### src/rtl/cond_exec_stage_pkg.sv
// Shared constants for the execute-stage condition logic: condition codes,
// NZCV bit positions and the default ALU control width.
package cond_exec_stage_pkg;

  localparam int ALUCTRL_W_DEF = 5;

  localparam logic [3:0] COND_EQ = 4'b0000;
  localparam logic [3:0] COND_NE = 4'b0001;
  localparam logic [3:0] COND_CS = 4'b0010;
  localparam logic [3:0] COND_CC = 4'b0011;
  localparam logic [3:0] COND_MI = 4'b0100;
  localparam logic [3:0] COND_PL = 4'b0101;
  localparam logic [3:0] COND_VS = 4'b0110;
  localparam logic [3:0] COND_VC = 4'b0111;
  localparam logic [3:0] COND_HI = 4'b1000;
  localparam logic [3:0] COND_LS = 4'b1001;
  localparam logic [3:0] COND_GE = 4'b1010;
  localparam logic [3:0] COND_LT = 4'b1011;
  localparam logic [3:0] COND_GT = 4'b1100;
  localparam logic [3:0] COND_LE = 4'b1101;
  localparam logic [3:0] COND_AL = 4'b1110;
  localparam logic [3:0] COND_NV = 4'b1111;

  localparam int FLAG_N = 3;
  localparam int FLAG_Z = 2;
  localparam int FLAG_C = 1;
  localparam int FLAG_V = 0;

endpackage

### src/rtl/cond_exec_stage_cond_check.sv
// Condition table: decides whether an instruction with condition field Cond
// executes, given the architectural NZCV flags.
module cond_check
  import cond_exec_stage_pkg::*;
(
  input  logic [3:0] Cond,
  input  logic [3:0] Flags,
  output logic       CondEx
);

  logic n, z, c, v;

  assign n = Flags[FLAG_N];
  assign z = Flags[FLAG_Z];
  assign c = Flags[FLAG_C];
  assign v = Flags[FLAG_V];

  always_comb begin
    CondEx = 1'b0;
    case (Cond)
      COND_EQ: CondEx = z;
      COND_NE: CondEx = ~z;
      COND_CS: CondEx = c;
      COND_CC: CondEx = ~c;
      COND_MI: CondEx = n;
      COND_PL: CondEx = ~n;
      COND_VS: CondEx = v;
      COND_VC: CondEx = ~v;
      COND_HI: CondEx = c & ~z;
      COND_LS: CondEx = ~c | z;
      COND_GE: CondEx = (n == v);
      COND_LT: CondEx = (n != v);
      COND_GT: CondEx = ~z & (n == v);
      COND_LE: CondEx = z | (n != v);
      COND_AL: CondEx = 1'b1;
      default: CondEx = 1'b0;
    endcase
  end

endmodule

### src/rtl/cond_exec_stage.sv
// Execute stage: registers the decode control bundle, owns the NZCV register
// and gates every architectural side effect by the instruction's condition.
module cond_exec_stage
  import cond_exec_stage_pkg::*;
#(
  parameter int         ALUCTRL_W = ALUCTRL_W_DEF,
  parameter logic [3:0] FLAGS_RST = 4'b0000
) (
  input  logic                 clk,
  input  logic                 reset,
  input  logic                 FlushE,
  input  logic                 StallE,
  input  logic [3:0]           CondD,
  input  logic                 PCSrcD,
  input  logic                 RegWriteD,
  input  logic                 MemtoRegD,
  input  logic                 MemWriteD,
  input  logic                 BranchD,
  input  logic                 ALUSrcD,
  input  logic                 NoWriteD,
  input  logic                 IgRnD,
  input  logic [ALUCTRL_W-1:0] ALUControlD,
  input  logic [1:0]           FlagWriteD,
  input  logic [3:0]           ALUFlags,
  output logic [ALUCTRL_W-1:0] ALUControlE,
  output logic                 ALUSrcE,
  output logic                 MemtoRegE,
  output logic                 IgRnE,
  output logic                 PCSrcE,
  output logic                 RegWriteE,
  output logic                 MemWriteE,
  output logic                 BranchTakenE,
  output logic                 CondExE,
  output logic [3:0]           FlagsE
);

  logic       pcSrcReg;
  logic       regWriteReg;
  logic       memWriteReg;
  logic       branchReg;
  logic       noWriteReg;
  logic [1:0] flagWriteReg;
  logic [3:0] condReg;
  logic [3:0] flagsReg;

  cond_check uCondCheck (
    .Cond   (condReg),
    .Flags  (flagsReg),
    .CondEx (CondExE)
  );

  // Flag write belongs to the instruction already in E, so a flush (which only
  // replaces the incoming D->E load) does not suppress it; a stall does.
  always_ff @(posedge clk) begin
    if (reset) begin
      pcSrcReg     <= 1'b0;
      regWriteReg  <= 1'b0;
      memWriteReg  <= 1'b0;
      branchReg    <= 1'b0;
      noWriteReg   <= 1'b0;
      flagWriteReg <= 2'b00;
      condReg      <= COND_AL;
      ALUControlE  <= '0;
      ALUSrcE      <= 1'b0;
      MemtoRegE    <= 1'b0;
      IgRnE        <= 1'b0;
      flagsReg     <= FLAGS_RST;
    end else begin
      if (!StallE) begin
        if (flagWriteReg[1] && CondExE) begin
          flagsReg[FLAG_N] <= ALUFlags[FLAG_N];
          flagsReg[FLAG_Z] <= ALUFlags[FLAG_Z];
        end
        if (flagWriteReg[0] && CondExE) begin
          flagsReg[FLAG_C] <= ALUFlags[FLAG_C];
          flagsReg[FLAG_V] <= ALUFlags[FLAG_V];
        end
      end
      if (FlushE) begin
        pcSrcReg     <= 1'b0;
        regWriteReg  <= 1'b0;
        memWriteReg  <= 1'b0;
        branchReg    <= 1'b0;
        noWriteReg   <= 1'b0;
        flagWriteReg <= 2'b00;
        condReg      <= COND_AL;
        ALUControlE  <= '0;
        ALUSrcE      <= 1'b0;
        MemtoRegE    <= 1'b0;
        IgRnE        <= 1'b0;
      end else if (!StallE) begin
        pcSrcReg     <= PCSrcD;
        regWriteReg  <= RegWriteD;
        memWriteReg  <= MemWriteD;
        branchReg    <= BranchD;
        noWriteReg   <= NoWriteD;
        flagWriteReg <= FlagWriteD;
        condReg      <= CondD;
        ALUControlE  <= ALUControlD;
        ALUSrcE      <= ALUSrcD;
        MemtoRegE    <= MemtoRegD;
        IgRnE        <= IgRnD;
      end
    end
  end

  // Compare-class instructions never write a register, whatever the condition.
  assign PCSrcE       = pcSrcReg & CondExE;
  assign RegWriteE    = regWriteReg & CondExE & ~noWriteReg;
  assign MemWriteE    = memWriteReg & CondExE;
  assign BranchTakenE = branchReg & CondExE;
  assign FlagsE       = flagsReg;

endmodule

### config.mk
export PLATFORM = asap7
export DESIGN_NAME = cond_exec_stage
export DESIGN_NICKNAME = d
export VERILOG_FILES = /design/src/rtl/cond_exec_stage_pkg.sv /design/src/rtl/cond_exec_stage_cond_check.sv /design/src/rtl/cond_exec_stage.sv
export SDC_FILE = /design/constraint.sdc
export NUM_CORES = 1
export LEC_CHECK = 0
export BUFFER_PORTS_ARGS = -buffer_cell BUFx2_ASAP7_75t_R
export CAP_MARGIN = 20
export CORE_ASPECT_RATIO = 0.9
export CORE_MARGIN = 1.5
export CORE_UTILIZATION = 48
export CORNER = BC
export CTS_CLUSTER_DIAMETER = 25
export DETAILED_ROUTE_END_ITERATION = 7
export MAX_ROUTING_LAYER = M5
export PLACE_DENSITY = 0.77
export SLEW_MARGIN = 20
export SYNTH_ARGS = -nofsm -noshare
export SYNTH_HDL_FRONTEND = slang
export SYNTH_SLANG_ARGS = --single-unit
### constraint.sdc
# times in ps, capacitances in fF
create_clock -name clk -period 450 [get_ports clk]
set_input_delay 67.5 -clock clk [delete_from_list [all_inputs] [get_ports clk]]
set_output_delay 67.5 -clock clk [all_outputs]
set_load 2 [all_outputs]
==> results of run 1 <==
[metal layers]
layer	track usage [%]	share of wire, %	routed length, µm
M3	8.13	41	133
M6	-	0	0
M7	-	0	0
M5	3.95	10	32
M4	2.47	8.4	27
M2	10.9	40	128
[registers in the layout, summed over array words and instances (netlist names)]
register	flops
regWriteReg	1
MemtoRegE	1
flagWriteReg	2
condReg	4
ALUSrcE	1
IgRnE	1
branchReg	1
ALUControlE	5
FlagsE	4
noWriteReg	1
memWriteReg	1
pcSrcReg	1
[worst reg2reg max path, stage by stage, from the launching register on]
cell and delay [ps]:
DFFHQNx1 52, XOR2x2 28, OR4x1 31, AO221x1 26, AOI21x1 21, NOR2x1 22, AOI21x1 11
[area by class of cell]
class / count / area (µm²) / area share (%)
clock buffers: 4 / 0.656 / 3.09
inverters: 18 / 0.846 / 3.98
multi-input cells: 81 / 8.72 / 41.1
flip-flops and latches: 23 / 6.71 / 31.6
well taps: 40 / 1.17 / 5.49
repair buffers: 43 / 3.13 / 14.8
[kinds of logic (layout without fill, tap and decap cells)]
family | count (synthesis) | in the layout | synth area share (%)
simple gates | 45 | 45 | 24.2
compound gates | 35 | 35 | 26.6
xor+xnor | 1 | 1 | 0.952
flops | 23 | 23 | 39.8
buf+inv | 25 | 65 | 8.48
[cells in the final DEF (no fill, tap or decap), drive strengths merged]
cell	count
XOR2	1
INV	18
AND5	1
OA31	1
AOI21	5
AO21	3
OR3	4
DFFHQN	23
AND3	2
OA211	18
NAND3	1
AND2	1
NOR2	10
AO31	2
OA22	4
BUF	47
AO221	1
OAI21	1
OR4	1
NAND2	25
[power groups by stage]
stage | clock network (mW) | registers [mW] | logic (mW)
floorplan | 0 | 0.0865 | 0.0224
global placement | 0 | 0.0873 | 0.0310
detailed placement | 0 | 0.0875 | 0.0313
CTS | 0.0661 | 0.0845 | 0.0314
global route | 0.0682 | 0.0848 | 0.0327
finish | 0.0655 | 0.0845 | 0.0311
[worst min-delay path by stage]
stage / startpoint / to / slack, ps / depth (start not counted)
detailed placement: FlagsE[1] / FlagsE[1] / 53 / 2
global route: ALUFlags[2] / FlagsE[2] / 42 / 3
floorplan: FlagsE[1] / FlagsE[1] / 49 / 2
CTS: ALUFlags[2] / FlagsE[2] / 43 / 3
finish: ALUFlags[2] / FlagsE[2] / 44 / 3
global placement: FlagsE[0] / FlagsE[0] / 53 / 2
==> summary.md, run 1 <==
| Metric | Value |
|---|---|
| Clock root cell | BUFx2 |
| N_diodes | 0 |
| Hpwl dp | between 200 and 300 µm |
| DRT iter0 DRCs | 8 |
| Flip-flop and latch count after synthesis | 23 |
| Final global-route overflow total | 0 |
| Comb power frac | roughly 17% |
| Net Switching | approximately 0.045 mW |
| Area leader, netlist | DFFHQNx1 |
| Total Routed Length | around 320 µm |
| Least-Margin Pin Slew | 121 ps |
| Design Power | 0.181 mW |
| Routability cong. | 0.540 |
| Hold WC Path Type | in2reg |
| Critical Path End | RegWriteE |
| Vias | about 1200 |
| Switching Fraction | 25.1% |
| Setup WS post-layout | about 120 ps |
| Final Cycle Share | about 74% |
| F_max | about 3000 MHz |
| Chip width | just over 9 µm |
| Clk pin slew, worst setup/hold paths | roughly 31 ps |
| Setup violators final | 0 |
| Layout cell share with drive strength beyond 1 | between 40% and 50% |
| Reg2reg start | FlagsE[3] |
| Ys Warns | 1 |
| Final hold slack | around 44 ps |
| Maximum clock insertion buffer count | 2 |
| Top FF cell, synth | DFFHQNx1 |
| Buf/Inv on CP | 2 |
| Layout area overhead | 26.0% |
| Final hold violation count | 0 |
| Area after DPL | approximately 20 µm² |
| Syn Inst Count | roughly 130 |
| Initial Util | around half |
| ANT nets after route | 0 |
| Setup Skew | ~3.7 ps |
| Post-Syn Area | approximately 17 µm² |
| Delay of the slowest critical-path stage | between 50 and 60 ps |
| Fin. max-slew vios | 0 |
| Unrepaired setup endpoints after global routing | false |
| Syn nets | 156 |
| Sequential Power Share | between 40% and 50% |
| Final instance area | between 20 and 25 µm² |
| Req. time, crit path | approximately 380 ps |
| CTS Buf Count | 3 |
| Max cap viols | 0 |
| Synth top cells by count | NAND2x1, DFFHQNx1, OA211x2 |
| Clock group share of total power | about 36% |
| Startpoint types | register |
| DR pass1 iterations | 3 |
| DRC | 0 |
| Pre-CTS setup slack | 161 ps |
| Die Y | around 8.6 µm |
| Arr. time, crit path | approximately 270 ps |
| Pwr dens | 8530 nW/µm² |
| Min cycle time layout | around 330 ps |
| Ports | 44 |
| Crit-path max FO | 7 |
| TNS Setup | 0 ps |
| CP Class | reg2out |
| Crit-path cells | XOR2x2, OR4x1, NAND3x1, AOI21x1, OR3x2, INVx4, AND3x2, BUFx2 |
| Family with the most delay on the worst path | simple AND/OR/NAND/NOR gates |
| Worst VDD drop | around 0.0025 V |
| Count leader, synth | NAND2x1 |
| R2r worst-path depth | 6 |
| Seq/Total Area, Yosys | between 30 and 40% |
| Routed length per instance | around 1.5 µm |
| Share of the synthesized area in the top cell type | approximately two fifths |
| Avg Cell Area, Syn | around 0.13 µm² |
| Fin cells | between 200 and 250 |
| Flop2flop setup slack | around 250 ps |
| Num rows | 20 |
| CTS H-tree depth | 1 |
| TritonCTS clock tree | done |
| Critical Path Start | FlagsE[3] |
| Full die area | around 80 µm² |
| Number of filler cells placed in the layout | 191 |
| Util after Layout | between 60% and 70% |
| Cell Int Power | about 0.14 mW |
| Tot GR Track Use | between 6 and 7% |
| Reg2reg end | FlagsE[1] |
| Status | finished clean |
| Max-Slew Margin vs Limit | just over 60% |
| Largest net degree at the start of global routing | 41 |
| Clk sinks | 23 |
| Worst path depth | 8 |
| Via/cell ratio | 5.83 |
| Global-route wire length before repair | approximately 530 µm |
| FFs w/ async S/R, synth | 0% |
| Crit path max-delay cell type | DFFHQNx1 |
| IO Port Bufs | between 40 and 50 |
| Worst-Skew Late Latency | about 38 ps |
| Vias in the first global route | about 1200 |
| Post-CTS setup buffers | 0 |
| Placed cell count | approximately 200 |
| Post-CTS sizing | 0 |
| CP endpoint kind | primary output |
| Count of different cell masters after synthesis | 25 |
| Hold Buf Count CTS | 0 |
| Leakage | between 10 and 15 nW |
| Nets@finish | 197 |
| Top post-synthesis cells by area | DFFHQNx1, NAND2x1, OA211x2, NOR2x1, INVx1 |
| Core area | 33.5 µm² |
(Power assumes the default switching activity.)
==> run 2: changes to the inputs <==
==> constraint.sdc (replaced) <==
# times in ps, capacitances in fF
create_clock -name clk -period 308 [get_ports clk]
set_input_delay 46.2 -clock clk [delete_from_list [all_inputs] [get_ports clk]]
set_output_delay 46.2 -clock clk [all_outputs]
set_load 2 [all_outputs]
==> run 2 against run 1 <==
Compared with the run above:
- total power is 47% higher
- clock-buffer cell count unchanged
- wire length increased by 3.1%
- critical endpoint unchanged
- cell area up 2.5%
- sequential cell count stayed put
- hold slack lost 21 ps
- setup slack worse by 110 ps
- critical path type unchanged
==> summary.md, run 2 (synthesized netlist as in run 1, its figures left out) <==
| Metric | Value |
|---|---|
| Startpoint types | register |
| Clk sinks | 23 |
| DR pass1 iterations | 3 |
| Final hold slack | roughly 22 ps |
| Most common cell after layout, fill and taps aside | BUFx2 |
| Area after DPL | 20.7 µm² |
| CTS H-tree depth | 1 |
| Max FFs per register | 5 |
| Core area | 33.5 µm² |
| Initial Util | between 50% and 60% |
| Status | finished clean |
| Delay of the slowest critical-path stage | between 40 and 50 ps |
| Number of filler cells placed in the layout | about 190 |
| Hpwl dp | between 200 and 300 µm |
| Fin. max-slew vios | 0 |
| Setup violators final | 0 |
| Max cap viols | 0 |
| Net Switching | 0.0661 mW |
| TNS Setup | 0 ps |
| Clock group share of total power | between 30% and 40% |
| CP Class | reg2out |
| DRT iter0 DRCs | 24 |
| IO Port Bufs | 43 |
| Unrepaired setup endpoints after global routing | false |
| Comb power frac | 18.2% |
| Critical Path Start | FlagsE[0] |
| Nets@finish | 203 |
| Clk pin slew, worst setup/hold paths | 30 ps |
| Min cycle time layout | around 300 ps |
| Util after Layout | around 65% |
| Clock root cell | BUFx2 |
| Design Power | about 0.27 mW |
| Global-route wire length before repair | approximately 530 µm |
| CP endpoint kind | primary output |
| Largest net degree at the start of global routing | 22 |
| Worst VDD drop | 0.00422 V |
| Die Y | approximately 8.6 µm |
| Setup Skew | roughly 3.0 ps |
| Tot GR Track Use | ~6.6% |
| Final global-route overflow total | 0 |
| Num rows | 20 |
| Hold WC Path Type | in2reg |
| Final Cycle Share | between 90% and 100% |
| Crit path max-delay cell type | DFFHQNx1 |
| Reg with most FFs | ALUControlE |
| Layout cell share with drive strength beyond 1 | between 40% and 50% |
| Total Routed Length | 331 µm |
| DRC | 0 |
| Vias in the first global route | ~1200 |
| Worst-Skew Late Latency | around 37 ps |
| Routed length per instance | approximately 1.5 µm |
| Layout area overhead | 29.2% |
| TritonCTS clock tree | done |
| Via/cell ratio | about 5.8 |
| N_diodes | 0 |
| Hold path start | ALUFlags[2] |
| Arr. time, crit path | ~250 ps |
| Full die area | about 80 µm² |
| Vias | around 1200 |
| Req. time, crit path | ~260 ps |
| Crit-path max FO | 7 |
| CTS Buf Count | 3 |
| Leakage | 13.6 nW |
| Reg2reg start | FlagsE[0] |
| Final hold violation count | 0 |
| Switching Fraction | between 20 and 25% |
| Pwr dens | roughly 12000 nW/µm² |
| Crit-path cells | XOR2x2, OR4x1, NAND3x1, AOI21x1, OR3x2, INVx4, AND3x2, BUFx2 |
| Most frequent cells in the layout | BUFx2, NAND2x1, DFFHQNx1 |
| Final instance area | 21.8 µm² |
| Routability cong. | roughly 0.54 |
| Chip width | about 9 µm |
| Max-Slew Margin vs Limit | between 70% and 80% |
| Cell Int Power | between 0.15 and 0.2 mW |
| ANT nets after route | 0 |
| F_max | ~3300 MHz |
| Maximum clock insertion buffer count | 2 |
| Sequential Power Share | between 40% and 50% |
| Least-Margin Pin Slew | 82.6 ps |
| Ports | 44 |
==> run 2: layer usage <==
layer | vias up | global-route usage (%) | wire, µm
M5 | 0 | 3.90 | 35
M3 | 73 | 8.90 | 134
M6 | 0 | - | 0
M4 | 28 | 2.47 | 30
M2 | 619 | 9.79 | 131
M7 | - | - | 0
M1 | 527 | - | -
==> run 2: power by group through the flow <==
stage          combinational [mW]  clock [mW]  sequential (mW)
2_1_floorplan              0.0327           0            0.126
5_1_grt                    0.0505      0.0983            0.124
6_report                   0.0483      0.0945            0.123
3_5_place_dp               0.0458           0            0.128
3_3_place_gp               0.0452           0            0.128
4_1_cts                    0.0466      0.0952            0.123
==> run 2: final timing paths <==
| kind | endpoint | cells past startpoint | slack, ps |
|---|---|---|---|
| worst max-delay path | RegWriteE | 8 | 9 |
| worst min-delay path | FlagsE[2] | 3 | 22 |
| worst max register to register | FlagsE[3] | 6 | 117 |
| worst min register to register | FlagsE[0] | 2 | 54 |
==> run 2: cell type report <==
cell class / instances / area (µm²) / share of cell area [%]
Multi-Input combinational cell: 81 / 8.72 / 40.1
Sequential cell: 23 / 6.72 / 30.9
Timing Repair Buffer: 49 / 3.66 / 16.8
Tap cell: 40 / 1.17 / 5.36
Inverter: 18 / 0.846 / 3.88
Clock buffer: 4 / 0.656 / 3.01
==> run 2: critical path: cells and delay by family, from the launching register on <==
| kind | cells | cell delay (ps) |
|---|---|---|
| AO/OA/AOI/OAI | 1 | 18 |
| XOR/XNOR | 1 | 25 |
| buffers and inverters | 2 | 21 |
| flip-flops | 1 | 48 |
| AND/OR/NAND/NOR | 4 | 103 |
==> run 2: through the flow <==
stage               cells  setup slack [ps]
CTS                   211              3.14
global placement      206              45.7
detailed placement    206              39.7
finish                215              8.82
global route          215             0.850
floorplan             129              62.5
==> run 2: timing repair <==
action | CTS | global route
setup buffers | 1 | 4
setup endpoints to repair | 1 | 1
resized for setup | 1 | 0
pin swaps | 0 | 1
hold buffers | 0 | 0
==> run 3: changes to the inputs <==
--- a/config.mk
+++ b/config.mk
@@ -12,6 +12,7 @@
 export CORE_UTILIZATION = 48
 export CORNER = BC
 export CTS_CLUSTER_DIAMETER = 25
+export CTS_CLUSTER_SIZE = 25
 export DETAILED_ROUTE_END_ITERATION = 7
 export MAX_ROUTING_LAYER = M5
 export PLACE_DENSITY = 0.77
==> constraint.sdc (replaced) <==
# times in ps, capacitances in fF
create_clock -name clk -period 315 [get_ports clk]
set_input_delay 0 -clock clk [delete_from_list [all_inputs] [get_ports clk]]
set_output_delay 0 -clock clk [all_outputs]
set_load 2 [all_outputs]
==> run 3 against run 2 <==
Compared with the run above:
- non-clock buffer count rose by 49
- cell count grew 23%
- sequential cell count did not move
- global-route usage up 1.4 points
==> summary.md, run 3 (synthesized netlist as in run 1, its figures left out) <==
| Metric | Value |
|---|---|
| DRT iter0 DRCs | 6 |
| Ports | 44 |
| Initial Util | between 50 and 60% |
| Die Y | 8.62 µm |
| Final hold violation count | 0 |
| Setup violators final | 0 |
| Critical Path End | RegWriteE |
| Switching Fraction | between 20% and 30% |
| Cell Int Power | approximately 0.21 mW |
| Hpwl dp | between 200 and 300 µm |
| IO Port Bufs | 43 |
| Hold WC Path Type | in2reg |
| Leakage | ~16 nW |
| Net Switching | 0.0696 mW |
| Final global-route overflow total | 0 |
| Setup Skew | between 4 and 5 ps |
| Global-route wire length before repair | approximately 650 µm |
| Tot GR Track Use | under 10% |
| Most frequent cells in the layout | BUFx2, NAND2x1, DFFHQNx1 |
| Startpoint types | register |
| Final hold slack | roughly 2.3 ps |
| Vias in the first global route | around 1500 |
| Unrepaired setup endpoints after global routing | false |
| Clock group share of total power | 34.2% |
| Fin. max-slew vios | 0 |
| CTS H-tree depth | 1 |
| Flop2flop setup slack | 102 ps |
| DRC | 0 |
| Max FFs per register | 5 |
| TNS Setup | 0 ps |
| Status | finished clean |
| Clk sinks | 23 |
| Routability cong. | approximately 0.54 |
| ANT nets after route | 0 |
| Max-Slew Margin vs Limit | between 60% and 70% |
| Worst-Skew Late Latency | 38 ps |
| Routed length per instance | between 1 and 1.5 µm |
| Arr. time, crit path | about 270 ps |
| Layout cell share with drive strength beyond 1 | roughly three fifths |
| Max cap viols | 0 |
| Clock root cell | BUFx2 |
| Critical Path Start | FlagsE[3] |
| Reg2reg start | FlagsE[3] |
| Crit-path max FO | 7 |
| Hold Buf Count CTS | between 50 and 60 |
| Req. time, crit path | approximately 320 ps |
| Final Cycle Share | between 80% and 90% |
| Total Routed Length | 375 µm |
| Layout area overhead | 49.7% |
| Full die area | about 80 µm² |
| F_max | roughly 3700 MHz |
| Least-Margin Pin Slew | 122 ps |
| Comb power frac | a little over a fifth |
| Vias | 1481 |
| Largest net degree at the start of global routing | between 40 and 50 |
| CP Class | reg2out |
| CTS Buf Count | 3 |
| N_diodes | 0 |
| DR pass1 iterations | 3 |
| Pwr dens | ~11000 nW/µm² |
| Via/cell ratio | 5.61 |
| Worst VDD drop | approximately 0.0037 V |
| Most common cell after layout, fill and taps aside | BUFx2 |
| CP endpoint kind | primary output |
| Maximum clock insertion buffer count | 2 |
| TritonCTS clock tree | done |
| Chip width | roughly 9.2 µm |
| Sequential Power Share | between 40% and 50% |
| Reg2reg end | FlagsE[2] |
| R2r worst-path depth | 7 |
| Post-CTS sizing | 0 |
| Core area | about 34 µm² |
| Reg with most FFs | ALUControlE |
| Min cycle time layout | ~270 ps |
| Nets@finish | 252 |
| Clk pin slew, worst setup/hold paths | between 30 and 40 ps |
| Num rows | 20 |
| Post-CTS setup buffers | 0 |
[run 3: changes by cell type in the layout (fill, tap and decap cells not counted)]
cell / before / now
DFFHQNx1: 22 / 23
BUFx3: 6 / 0
DFFHQNx2: 1 / 0
BUFx2: 46 / 101
[run 3: power groups by stage]
stage               clock, mW  sequential (mW)  combinational, mW
finish                 0.0941            0.121             0.0598
global route           0.0976            0.121             0.0626
CTS                    0.0944            0.121             0.0596
detailed placement          0            0.125             0.0447
global placement            0            0.125             0.0442
floorplan                   0            0.124             0.0320
[run 3: how the worst min path moves through the flow]
stage | from | to | slack [ps] | cells past startpoint
detailed placement | ALUFlags[3] | FlagsE[3] | 18 | 3
floorplan | ALUFlags[0] | FlagsE[0] | 5 | 2
CTS | FlushE | condReg[3] | 1 | 3
finish | ALUControlD[0] | ALUControlE[0] | 2 | 4
global route | ALUControlD[3] | ALUControlE[3] | 1 | 4
global placement | ALUFlags[2] | FlagsE[2] | 18 | 3
[run 3: metrics by stage]
stage	area [µm²]	std cells	worst slack [ps]	total power [mW]	utilization [%]
3_5_place_dp	20.6	205	93.6	0.170	61.3
6_report	25.2	264	46.5	0.275	75.3
2_1_floorplan	16.9	129	116	0.156	-
4_1_cts	25.2	264	47.9	0.275	75.3
3_3_place_gp	20.6	205	98.7	0.169	61.3
5_1_grt	25.2	264	38.9	0.281	75.3
[run 3: final cells by class]
| cell class | count | area (µm²) |
|---|---|---|
| clock buffers | 4 | 0.656 |
| fillers | 180 | 8.30 |
| inverters | 18 | 0.846 |
| multi-input cells | 81 | 8.72 |
| flip-flops and latches | 23 | 6.71 |
| well taps | 40 | 1.17 |
| repair buffers | 98 | 7.14 |
[run 3: critical path, cell delays in order, from the launching register on]
cell      delay, ps
DFFHQNx1         53
XOR2x2           29
OR4x1            31
NAND3x1          17
AOI21x1          18
OR3x2            39
INVx4             7
AND3x2           20
BUFx2            15
[run 3: metal layers]
metal  track usage [%]  vias up  wire length (µm)
M6                   -        0                 0
M7                   -        -                 0
M3                12.4       66               190
M2                11.7      765               133
M1                   -      625                 -
M4                2.42       25                27
M5                3.17        0                23
